===== src/rtl/station_cmd_ctrl_if.sv =====
// Command and barcode-ID handshakes between the host/reader side (master)
// and the station sequencer (slave).
interface station_cmd_ctrl_if;
    logic [7:0] cmd;
    logic       cmd_rdy;
    logic       clr_cmd_rdy;
    logic [7:0] ID;
    logic       ID_vld;
    logic       clr_ID_vld;

    modport master (
        output cmd, cmd_rdy, ID, ID_vld,
        input  clr_cmd_rdy, clr_ID_vld
    );

    modport slave (
        input  cmd, cmd_rdy, ID, ID_vld,
        output clr_cmd_rdy, clr_ID_vld
    );
endinterface


===== src/rtl/station_cmd_ctrl.sv =====
// Station sequencer: consumes host commands and barcode IDs, tracks the
// destination station, drives go while in transit and buzzes when obstructed.
module station_cmd_ctrl #(
    parameter int BUZZ_DIV = 12500,
    parameter int BUZZ_W   = 16
) (
    input  logic                      clk,
    input  logic                      rst_n,
    station_cmd_ctrl_if.slave         bus,
    input  logic                      OK2Move,
    output logic                      go,
    output logic                      in_transit,
    output logic                      buzz,
    output logic                      buzz_n
);

    typedef enum logic [0:0] {IDLE, MOVING} state_t;

    localparam logic [1:0]        OP_STOP   = 2'b00;
    localparam logic [1:0]        OP_GO     = 2'b01;
    localparam logic [BUZZ_W-1:0] BUZZ_LAST = BUZZ_W'(BUZZ_DIV - 1);

    state_t            state_reg, state_next;
    logic [5:0]        dest_reg, dest_next;
    logic              in_transit_reg, in_transit_next;
    logic [BUZZ_W-1:0] buzz_cnt_reg, buzz_cnt_next;
    logic              buzz_reg, buzz_next;
    logic              clr_cmd, clr_id;
    logic              obstructed;

    always_ff @(posedge clk or negedge rst_n) begin
        if (!rst_n) begin
            state_reg      <= IDLE;
            dest_reg       <= 6'h00;
            in_transit_reg <= 1'b0;
            buzz_cnt_reg   <= '0;
            buzz_reg       <= 1'b0;
        end else begin
            state_reg      <= state_next;
            dest_reg       <= dest_next;
            in_transit_reg <= in_transit_next;
            buzz_cnt_reg   <= buzz_cnt_next;
            buzz_reg       <= buzz_next;
        end
    end

    // Commands always win over IDs; a deferred ID is seen again next cycle.
    always_comb begin
        state_next      = state_reg;
        dest_next       = dest_reg;
        in_transit_next = in_transit_reg;
        clr_cmd         = 1'b0;
        clr_id          = 1'b0;
        case (state_reg)
            IDLE: begin
                if (bus.cmd_rdy) begin
                    clr_cmd = 1'b1;
                    if (bus.cmd[7:6] == OP_GO) begin
                        dest_next       = bus.cmd[5:0];
                        in_transit_next = 1'b1;
                        state_next      = MOVING;
                    end
                end else if (bus.ID_vld) begin
                    clr_id = 1'b1;
                end
            end
            MOVING: begin
                if (bus.cmd_rdy) begin
                    clr_cmd = 1'b1;
                    if (bus.cmd[7:6] == OP_GO) begin
                        dest_next = bus.cmd[5:0];
                    end else if (bus.cmd[7:6] == OP_STOP) begin
                        in_transit_next = 1'b0;
                        state_next      = IDLE;
                    end
                end else if (bus.ID_vld) begin
                    clr_id = 1'b1;
                    if ((bus.ID[7:6] == 2'b00) && (bus.ID[5:0] == dest_reg)) begin
                        in_transit_next = 1'b0;
                        state_next      = IDLE;
                    end
                end
            end
            default: state_next = IDLE;
        endcase
    end

    assign obstructed = in_transit_reg & ~OK2Move;

    always_comb begin
        buzz_cnt_next = '0;
        buzz_next     = 1'b0;
        if (obstructed) begin
            if (buzz_cnt_reg == BUZZ_LAST) begin
                buzz_cnt_next = '0;
                buzz_next     = ~buzz_reg;
            end else begin
                buzz_cnt_next = buzz_cnt_reg + 1'b1;
                buzz_next     = buzz_reg;
            end
        end
    end

    // Reset also masks the consume pulses so a held valid is not cleared early.
    assign bus.clr_cmd_rdy = clr_cmd & rst_n;
    assign bus.clr_ID_vld  = clr_id & rst_n;
    assign in_transit      = in_transit_reg;
    assign go              = in_transit_reg & OK2Move;
    assign buzz            = buzz_reg;
    assign buzz_n          = ~buzz_reg;

endmodule

===== src/flat_wrapper.sv =====
// flat-port wrapper written by rule: the top's interface ports become plain ports
module station_cmd_ctrl_flat 
#(
    parameter int BUZZ_DIV = 12500,
    parameter int BUZZ_W   = 16
)
  (clk, rst_n, OK2Move, go, in_transit, buzz, buzz_n, bus_cmd, bus_cmd_rdy, bus_ID, bus_ID_vld, bus_clr_cmd_rdy, bus_clr_ID_vld);
  station_cmd_ctrl_if bus_i ();
  input  logic clk;
  input  logic rst_n;
  input  logic OK2Move;
  output logic go;
  output logic in_transit;
  output logic buzz;
  output logic buzz_n;
  input wire logic [$bits(bus_i.cmd)-1:0] bus_cmd;
  input wire logic [$bits(bus_i.cmd_rdy)-1:0] bus_cmd_rdy;
  input wire logic [$bits(bus_i.ID)-1:0] bus_ID;
  input wire logic [$bits(bus_i.ID_vld)-1:0] bus_ID_vld;
  output wire logic [$bits(bus_i.clr_cmd_rdy)-1:0] bus_clr_cmd_rdy;
  output wire logic [$bits(bus_i.clr_ID_vld)-1:0] bus_clr_ID_vld;
  assign bus_i.cmd = bus_cmd;
  assign bus_i.cmd_rdy = bus_cmd_rdy;
  assign bus_i.ID = bus_ID;
  assign bus_i.ID_vld = bus_ID_vld;
  assign bus_clr_cmd_rdy = bus_i.clr_cmd_rdy;
  assign bus_clr_ID_vld = bus_i.clr_ID_vld;
  station_cmd_ctrl #(.BUZZ_DIV(BUZZ_DIV), .BUZZ_W(BUZZ_W)) u_core (.clk(clk), .rst_n(rst_n), .bus(bus_i), .OK2Move(OK2Move), .go(go), .in_transit(in_transit), .buzz(buzz), .buzz_n(buzz_n));
endmodule

===== config.mk =====
export PLATFORM = ihp-sg13g2
export DESIGN_NAME = station_cmd_ctrl_flat
export DESIGN_NICKNAME = d
export VERILOG_FILES = /design/src/rtl/station_cmd_ctrl_if.sv /design/src/rtl/station_cmd_ctrl.sv /design/src/flat_wrapper.sv
export SDC_FILE = /design/constraint.sdc
export NUM_CORES = 1
export LEC_CHECK = 0
export ABC_AREA = 1
export BUFFER_PORTS_ARGS = -buffer_cell sg13g2_buf_2
export CAP_MARGIN = 20
export CORE_MARGIN = 22
export CORE_UTILIZATION = 48
export DETAILED_ROUTE_END_ITERATION = 12
export GPL_ROUTABILITY_DRIVEN = 0
export PLACE_DENSITY = 0.73
export SETUP_SLACK_MARGIN = 0.05
export SYNTH_ARGS = -nofsm -noshare
export SYNTH_HDL_FRONTEND = slang
export SYNTH_SLANG_ARGS = --single-unit

===== constraint.sdc =====
create_clock -name clk -period 1.5 [get_ports clk]
set_clock_uncertainty 0.15 [all_clocks]
set_input_delay 0.45 -clock clk [delete_from_list [all_inputs] [get_ports clk]]
set_output_delay 0.45 -clock clk [all_outputs]
set_load 0.05 [all_outputs]

-- After elaboration in Yosys (flattened, before gate mapping)
Index checks and enable logic that the tools add are counted.
- register bits: 25
- input port bits: 21
- add/sub/neg operators: 1
- equal/unequal tests: 10
- mux-type cells: 25
- bitwise logic cells: 7
- reduce and logical (&&, ||, !) cells: 5
- operators by type and width (kind ; number):
    $mux 16 ; 2
    $mux 1 ; 19
    $add 16x1->16 const B ; 1
    $eq 16x14->1 const B ; 1
    $mux 6 ; 2
    $ne 3x3->1 const B ; 4
    $eq 6x6->1 ; 1
    $reduce_and 6->1 ; 1
    $and 1x1->1 ; 4
    $logic_not 2->1 ; 2
    $ne 2x2->1 const B ; 2
    $pmux 1 s2 ; 2
    $not 1->1 ; 3
    $eq 2x1->1 const B ; 1
    $ne 2x1->1 const B ; 1
    $reduce_and 2->1 ; 1
    $logic_and 1x1->1 ; 1

-- Depth between registers and ports, before layout
Gate-level depths: netlist of run 1.
- word-level depth: 6
- gate-level depth with buffers: 9
- gate-level depth less buffers: 9

-- Least setup slack after synthesis of run 1
Ideal clock, no wire load.
- kind: input to output
- from: input port bus_cmd_rdy
- to: output port bus_clr_ID_vld
- arrival time: 0.879 ns
- setup slack: 0.021 ns
- stages: 3
- path buffers: 0
- path through: inv_1 -> nand2_1 -> nor2b_1
- longest elaborated chain between the ends: 2
- RTL lines (item ; RTL line ; source):
    from (decl) ; flat_wrapper.sv:17 ; input wire logic [$bits(bus_i.cmd_rdy)-1:0] bus_cmd_rdy;
    $mux 1 ; station_cmd_ctrl.sv:56, station_cmd_ctrl.sv:68 ;
    $and 1x1->1 ; station_cmd_ctrl.sv:106 ; assign bus.clr_ID_vld = clr_id & rst_n;
    to (decl) ; flat_wrapper.sv:21 ; output wire logic [$bits(bus_i.clr_ID_vld)-1:0] bus_clr_ID_vld;
Every way passes these cells.

-- Final worst setup path of run 1
- from: register u_core.buzz_cnt_reg[0]
- to: register u_core.buzz_cnt_reg[15]
- longest elaborated chain between the ends: 3
- elaborated cells between the ends (all ways): 4
- classes of those cells: add/sub: 1; eq/ne: 1; mux: 2
- RTL lines (item ; RTL line ; source):
    from (decl) ; station_cmd_ctrl.sv:26 ; logic [BUZZ_W-1:0] buzz_cnt_reg, buzz_cnt_next;
    from (signal assigned) ; station_cmd_ctrl.sv:42 ; buzz_cnt_reg <= buzz_cnt_next;
    $add 16x1->16 or $eq 16x14->1 (tied branches) ; station_cmd_ctrl.sv:98, station_cmd_ctrl.sv:94 ;
    $mux 16 (*) ; station_cmd_ctrl.sv:94 ; if (buzz_cnt_reg == BUZZ_LAST) begin
    $mux 16 (*) ; station_cmd_ctrl.sv:93 ; if (obstructed) begin
    named net u_core.buzz_cnt_next[15] ; station_cmd_ctrl.sv:26 ;
Mark *: on every way through the listed nets, which the timed path passes. The rest lies on a longest branch.
A chain may end at the register's enable or synchronous reset.

==> out/metrics.csv, run 1 <==
metric,value,unit
register area share after synthesis,0.5565,
pins over their slew limit,0,
CTS root buf,buf_2,
total power,1.420,mW
Syn Inst Count,137,
"Clk pin slew, worst setup/hold paths",0.07,ns
WL/cell,20.66,um
PortBufs,26,
first-pass GRT wire length,6393,um
Starting Density,0.5097,
top-area cell type share of the netlist area,0.5565,
H-tree depth,2,
Final period util,0.9555,
Worst path slowest cell,dfrbpq_2,
fmax,697.7,MHz
pin count of the biggest net entering global routing,9,
CP max FO,4,
Clock Power Share,0.148,
Die X,111.7,um
Post-Synthesis Cell Area,0.002201,mm^2
CTS tree,built,
number of CTS-inserted buffers,5,
"CP delay by family, top",simple AND/OR/NAND/NOR gates,
Rows,17,
Worst Hold Slack,0.1288,ns
Tap Count,0,
CTS Hold Buffers Added,0,
hold_sp,u_core.buzz_cnt_reg[0],
syn nets,158,
drt drc,0,
Worst-Margin Slew,0.2249,ns
clock latency on the worst-skew pair,0.20,ns
reg2reg setup slack,0.07,ns
WL final,3987,um
initial antenna violation count,0,
CP Data Arrival Time,1.38,ns
Critical Path Start Type,flip-flop,
status,"complete, no violations",
pre-CTS WS,0.04636,ns
CP Class,reg2reg,
Slew Limit Headroom,0.9103,
pins over their fanout limit,0,
max FFs per register,16,
Sw Ratio,0.2096,
Critical R2R Capture,u_core.buzz_cnt_reg[15],
Syn Area/Cell,16.06,um^2
Detailed Place HPWL,3168,um
prevailing post-synth register cell,dfrbpq_1,
1st-pass router iterations,4,
"Cell Area, Placed",0.002527,mm^2
share of layout cells above drive strength 1,0.2642,
PD cells,524.0,mW/mm^2
clk sink count,25,
Min-Delay Endpoint,u_core.buzz_cnt_reg[0],
combinational power share,0.152,
"slowest stage delay, CP",0.21,ns
via density per instance,5.425,
Leak,110.8,nW
WP data required,1.44,ns
# Max-Cap Violations,0,
final hold vios,0,
n_diodes,0,
Routed Antenna Nets,0,
Synth area leaders,"dfrbpq_1, nor3_1, nor2_1",
Hold/Removal Path Class,reg2reg,
most common cell in the synthesized netlist,dfrbpq_1,
RSZ-0062 raised after global routing,true,
post-route setup slack,0.06678,ns
design area,0.002709,mm^2
Final #Nets,213,
peak supply drop,7.075,mV
minimum clock period,1.433,ns
Synth top cells by count,"dfrbpq_1, nor2_1, inv_1",
worst reg2reg path startpoint,u_core.buzz_cnt_reg[0],
Reg2Reg Depth,10,
Die H,111.7,um
synth warn,1,
cell taking the most area after synthesis,dfrbpq_1,
most frequent CP cell,nor3_2,
die footprint,0.01248,mm^2
critical-path cell list,nand2_2 > nor3_2 > nand3_1 > nor3_2 > nand3_1 > buf_4 > nor3_2 > nand2_2 > nand2b_2 > nor2b_2,
Internal,1.122,mW
#FFs+latches synth,25,
core area,0.004318,mm^2
Layout area overhead,23.08,%
grt total ovfl,0,
hold path cells,1,
WP buf/inv,1,
initial DRC count,22,
vias in the first global route,1075,
crit end category,flip-flop,
register share of total power,0.700,
Ports,27,
Vias,1047,
switching power total,297.5,uW
number of setup violations in the final report,0,
Synth cell types,25,
Tot GR Track Use,0.04732,
Clock Path Buffers,2,
[stage by stage]
stage | TNS, ns | std cells | utilization
2_1_floorplan | 0 | 137 | -
3_3_place_gp | 0 | 175 | 0.5853
3_5_place_dp | 0 | 175 | 0.5853
4_1_cts | 0 | 188 | 0.6097
5_1_grt | -0.02302 | 193 | 0.6273
6_report | 0 | 193 | 0.6273
[repair_timing]
action	in CTS	in global routing
pin swaps	2	7
setup buffers	5	6
setup endpoints to repair	2	8
resized for setup	2	8
[worst max-delay path by stage]
stage | cells past startpoint | from | endpoint
2_1_floorplan | 9 | u_core.buzz_cnt_reg[0] | u_core.buzz_cnt_reg[15]
3_3_place_gp | 5 | bus_cmd_rdy | bus_clr_ID_vld
3_5_place_dp | 5 | bus_cmd_rdy | bus_clr_ID_vld
4_1_cts | 9 | u_core.buzz_cnt_reg[0] | u_core.buzz_cnt_reg[15]
5_1_grt | 10 | u_core.buzz_cnt_reg[1] | u_core.buzz_cnt_reg[15]
6_report | 10 | u_core.buzz_cnt_reg[0] | u_core.buzz_cnt_reg[15]
[power groups by stage]
stage / sequential [mW] / clock, mW / combinational, mW
2_1_floorplan: 1.03 / 0 / 0.104
3_3_place_gp: 1.01 / 0 / 0.208
3_5_place_dp: 1.01 / 0 / 0.214
4_1_cts: 0.993 / 0.221 / 0.215
5_1_grt: 0.997 / 0.241 / 0.234
6_report: 0.994 / 0.210 / 0.216
[layout by cell type (no fill, tap or decap), drive strengths merged]
master  count
nand2b      3
xnor2       2
o21ai       5
dfrbpq     25
inv        23
nor3       20
nand4       2
buf        54
a21oi       3
nor4        2
mux2        3
nor2       21
nor2b       5
nand2      16
and2        1
nand3       6
xor2        1
a22oi       1
[kinds of logic after synthesis]
logic type | share of synthesized area
compound gates | 0.03791
buf+inv | 0.05606
xor+xnor | 0.01979
mux | 0.02473
simple gates | 0.3050
flops | 0.5565
[metal layers]
metal / GRT usage / routed length [um] / vias to the layer above
Metal3: 0.07672 / 1717 / 22
Metal5: 0 / 0 / -
Metal2: 0.1177 / 2174 / 449
Metal4: 0 / 95 / 0
Metal1: - / - / 576
[layout make-up]
cell class              count  area [um^2]
fillers                   234         1609
flip-flops and latches     25         1228
multi-input cells          91        874.5
repair buffers             49        424.6
inverters                  20        119.8
clock buffers               5        45.36
clock inverters             3        16.33
No activity file was read; power rests on OpenSTA's default activity.
==> run 2, diff against run 1 <==
ABC_CLOCK_PERIOD_IN_PS = 1500   (was default)
CORE_UTILIZATION = 50   (was 48)
PLACE_DENSITY = 0.75   (was 0.73)
==> run 2 against run 1 <==
Against the previous run:
- register-to-register slack got worse by 0.03 ns
- core utilization rose by 0.40 points
- die area decreased by 2.4%
- wire length increased by 4.2%
- count of clock-buffer cells in the layout is the same
- via count increased by 1.2%
- combinational power hardly changed
- worst setup slack worse by 0.030 ns
- non-clock buffer count down 2
- maximum frequency decreased by 2.0%
- sequential share of layout area is 0.43 points higher
- critical endpoint is now u_core.buzz_cnt_reg[13]
==> out/metrics.csv, run 2 (synthesis gave the netlist of run 1 again) <==
metric,value,unit
status,"complete, no violations",
H-tree depth,2,
number of CTS-inserted buffers,5,
grt total ovfl,0,
Detailed Place HPWL,3132,um
initial DRC count,47,
Hold/Removal Path Class,reg2reg,
most frequent cells in the layout,"buf_2, dfrbpq_1, inv_1",
Layout area overhead,22.09,%
"commonest non-fill, non-tap cell in the layout",buf_2,
Critical Path Start Type,flip-flop,
Clock Path Buffers,2,
clk sink count,25,
Worst Hold Slack,0.1726,ns
# Max-Cap Violations,0,
PD cells,529.9,mW/mm^2
CTS root buf,buf_2,
Ports,27,
WL final,4155,um
Die H,110.3,um
WL/cell,21.75,um
core area,0.004257,mm^2
PortBufs,26,
Rows,17,
Vias,1060,
Final #Nets,211,
CP max FO,3,
n_diodes,0,
Tot GR Track Use,0.04779,
CP Class,reg2reg,
Routed Antenna Nets,0,
fmax,683.5,MHz
RSZ-0062 raised after global routing,true,
pins over their fanout limit,0,
Die X,110.3,um
vias in the first global route,1072,
die footprint,0.01218,mm^2
clock latency on the worst-skew pair,0.20,ns
Starting Density,0.5171,
WP data required,1.42,ns
Slew Limit Headroom,0.9175,
share of layout cells above drive strength 1,0.2723,
number of setup violations in the final report,0,
Tap Count,0,
Leak,109.5,nW
first-pass GRT wire length,6415,um
crit end category,flip-flop,
via density per instance,5.550,
hold path cells,1,
setup TNS,0,ns
CTS tree,built,
Reg2Reg Depth,10,
"Clk pin slew, worst setup/hold paths",0.07,ns
max FFs per register,16,
pin count of the biggest net entering global routing,9,
"Core Util, Final",0.6313,
minimum clock period,1.463,ns
peak supply drop,3.826,mV
final hold vios,0,
1st-pass router iterations,4,
total power,1.424,mW
CP Data Arrival Time,1.39,ns
pins over their slew limit,0,
drt drc,0,
Worst-Margin Slew,0.2069,ns
Final period util,0.9754,
initial antenna violation count,0,
-- run 2: cell types whose count changed in the layout (fill, tap and decap cells not counted), moves of 2 or more --
| cell | change |
|---|---|
| buf_1 | -3 |
| buf_2 | +2 |
| inv_1 | +2 |
| inv_2 | -2 |
-- run 2: timing repair --
item,4_1_cts,5_1_grt
setup endpoints to repair,1,6
hold buffers,0,0
gates resized for setup,0,11
setup buffers,2,6
pin swaps,2,7
-- run 2: area by class of cell --
class / instances / area, um^2
timing repair buffer: 47 / 397.4
fill: 226 / 1569
multi-input combinational: 91 / 881.8
inverter: 20 / 116.1
clock buffer: 5 / 45.36
clock inverter: 3 / 16.33
sequential: 25 / 1230
-- run 2: critical path, cell delays in order (launching register included) --
cell and delay [ns]:
dfrbpq_2 0.21, nand2_2 0.07, nor3_2 0.09, nand3_1 0.13
nor3_2 0.10, nand3_1 0.16, buf_1 0.11, nor2_2 0.07
and2_1 0.12, nor2_1 0.05, nor3_1 0.07
-- run 2: worst paths after layout --
kind	from	endpoint	slack [ns]
min in group asynchronous	rst_n	u_core.buzz_cnt_reg[15]	0.51
worst min-delay path	u_core.state_reg	u_core.state_reg	0.17
worst max register to register	u_core.buzz_cnt_reg[0]	u_core.buzz_cnt_reg[13]	0.04
worst max-delay path	u_core.buzz_cnt_reg[0]	u_core.buzz_cnt_reg[13]	0.04
worst min register to register	u_core.state_reg	u_core.state_reg	0.17
max in group asynchronous	rst_n	u_core.buzz_cnt_reg[3]	0.38
-- run 2: per-layer routing --
| layer | share of wire | vias to the layer above | GRT usage | routed length, um |
|---|---|---|---|---|
| Metal4 | 0.013 | 0 | 0 | 54 |
| Metal1 | - | 571 | - | - |
| Metal3 | 0.40 | 16 | 0.07493 | 1673 |
| Metal5 | 0 | - | 0 | 0 |
| Metal2 | 0.58 | 473 | 0.1223 | 2427 |
-- run 2: power by group --
part,internal (mW),switching (mW),total (mW)
clock network,0.0732,0.138,0.211
registers,0.969,0.0246,0.994
logic,0.0794,0.139,0.219
-- run 2: through the flow --
step / instances / setup WS (ns) / area [um^2]
global placement: 175 / 0.07306 / 2527
floorplan: 137 / 0.1080 / 2205
finish: 191 / 0.03694 / 2687
CTS: 185 / 0.05101 / 2604
global route: 191 / -0.06512 / 2687
detailed placement: 175 / 0.05117 / 2527
==> run 3, diff against run 2 <==
PLACE_DENSITY = 0.83   (was 0.75)
==> run 3 against run 2 <==
Against the previous run:
- combinational power is essentially flat
- wire length grew 5.4%
- sequential power is essentially flat
- register-to-register slack lost 0.02 ns
- sequential cell count is the same
- highest routed layer unchanged
- clock power is essentially flat
- power grew 0.29%
- maximum frequency shrank 1.3%
- core utilization grew 0.17 points
- worst setup slack lost 0.019 ns
- hold slack lost 0.0091 ns
- largest power group unchanged
==> out/metrics.csv, run 3 (synthesis gave the netlist of run 1 again) <==
metric,value,unit
Starting Density,0.5171,
Worst path slowest cell,dfrbpq_2,
placed insts,174,
vias in the first global route,1076,
Detailed Place HPWL,3350,um
initial antenna violation count,0,
Tot GR Track Use,0.05034,
share of layout cells above drive strength 1,0.2552,
crit end category,flip-flop,
"Clk pin slew, worst setup/hold paths",0.07,ns
Layout fillers,219,
Tap Count,0,
Final period util,0.9881,
first-pass GRT wire length,6645,um
number of setup violations in the final report,0,
Worst-Margin Slew,0.1831,ns
core area,0.004257,mm^2
drt drc,0,
n_diodes,0,
pins over their slew limit,0,
Layout area overhead,22.42,%
number of CTS-inserted buffers,5,
CTS Hold Buffers Added,0,
Post-Layout Cell Count,192,
PortBufs,26,
PD cells,530.0,mW/mm^2
CTS root buf,buf_2,
grt total ovfl,0,
max FFs per register,16,
clock latency on the worst-skew pair,0.21,ns
via density per instance,5.786,
final hold vios,0,
critical-path cell list,nand2_2 > nor3_2 > nand3_1 > nor3_2 > nand3_1 > buf_2 > nor2_2 > and2_1 > nor2_1 > nor3_2,
Critical Path Start Type,flip-flop,
reg2reg setup slack,0.02,ns
CP Data Arrival Time,1.42,ns
CP max FO,3,
design area,0.002694,mm^2
setup TNS,0,ns
Die X,110.3,um
H-tree depth,2,
pin count of the biggest net entering global routing,9,
Die H,110.3,um
initial DRC count,60,
Leak,111.3,nW
Routed Antenna Nets,0,
WL/cell,22.81,um
Final #Nets,212,
CTS tree,built,
minimum clock period,1.482,ns
Rows,17,
RSZ-0062 raised after global routing,true,
1st-pass router iterations,4,
WP data required,1.44,ns
Hold/Removal Path Class,reg2reg,
total power,1.428,mW
most frequent CP cell,nor3_2,
WP buf/inv,1,
"Core Util, Final",0.6330,
clk sink count,25,
pins over their fanout limit,0,
die footprint,0.01218,mm^2
Clock Path Buffers,2,
Vias,1111,
"slowest stage delay, CP",0.21,ns
peak supply drop,3.308,mV
# Max-Cap Violations,0,
most frequent cells in the layout,"buf_2, dfrbpq_1, inv_1, buf_1, nor2_1",
status,"complete, no violations",
fmax,674.7,MHz
Ports,27,
"Cell Area, Placed",0.002520,mm^2
WL final,4380,um
"commonest non-fill, non-tap cell in the layout",buf_2,
CP Class,reg2reg,
"CP delay by family, top",simple AND/OR/NAND/NOR gates,
Slew Limit Headroom,0.9270,
## run 3: path summary, 6_finish.rpt
path / start / to / cells past startpoint
worst max-delay path: u_core.buzz_cnt_reg[1] / u_core.buzz_cnt_reg[13] / 10
worst min-delay path: u_core.in_transit / u_core.in_transit / 2
min in group asynchronous: rst_n / u_core.in_transit / 1
worst min register to register: u_core.in_transit / u_core.in_transit / 2
max in group asynchronous: rst_n / u_core.dest_reg[5] / 3
worst max register to register: u_core.buzz_cnt_reg[1] / u_core.buzz_cnt_reg[13] / 10
## run 3: repair_timing
action / 4_1_cts / 5_1_grt
setup buffers: 3 / 7
endpoints found under the setup margin: 2 / 5
pin swaps: 2 / 9
gates cloned: 0 / 0
gates resized for setup: 1 / 8
## run 3: final cells by class
| cell class | count | area [um^2] | area share |
|---|---|---|---|
| repair buffers | 48 | 411.9 | 0.1529 |
| clock inverters | 3 | 16.33 | 0.006061 |
| inverters | 20 | 116.1 | 0.04310 |
| multi-input cells | 91 | 874.5 | 0.3246 |
| clock buffers | 5 | 45.36 | 0.01684 |
| flip-flops and latches | 25 | 1230 | 0.4566 |
## run 3: power by group
group,internal (mW),switching (mW)
clock,0.0729,0.140
sequential,0.970,0.0242
combinational,0.0811,0.140
total,1.12,0.304
## run 3: metal layers
metal	vias up	routed length (um)	global-route usage
Metal5	-	0	0
Metal4	0	195	0.005161
Metal3	39	1753	0.06932
Metal2	496	2432	0.1366
Metal1	576	-	-
## run 3: worst register-to-register path: stages, from the launching register on
cell and delay (ns):
dfrbpq_2 0.21, nand2_2 0.06, nor3_2 0.12, nand3_1 0.13
nor3_2 0.13, nand3_1 0.13, buf_2 0.12, nor2_2 0.08
and2_1 0.11, nor2_1 0.05, nor3_2 0.08
## run 3: per-stage QoR
step / setup WS [ns] / hold WS (ns)
after floorplan: 0.1080 / 0.1090
after global placement: 0.06820 / 0.1222
after detailed placement: 0.02886 / 0.1275
after CTS: 0.04326 / 0.1486
after global routing: -0.04169 / 0.1884
final: 0.01781 / 0.1635
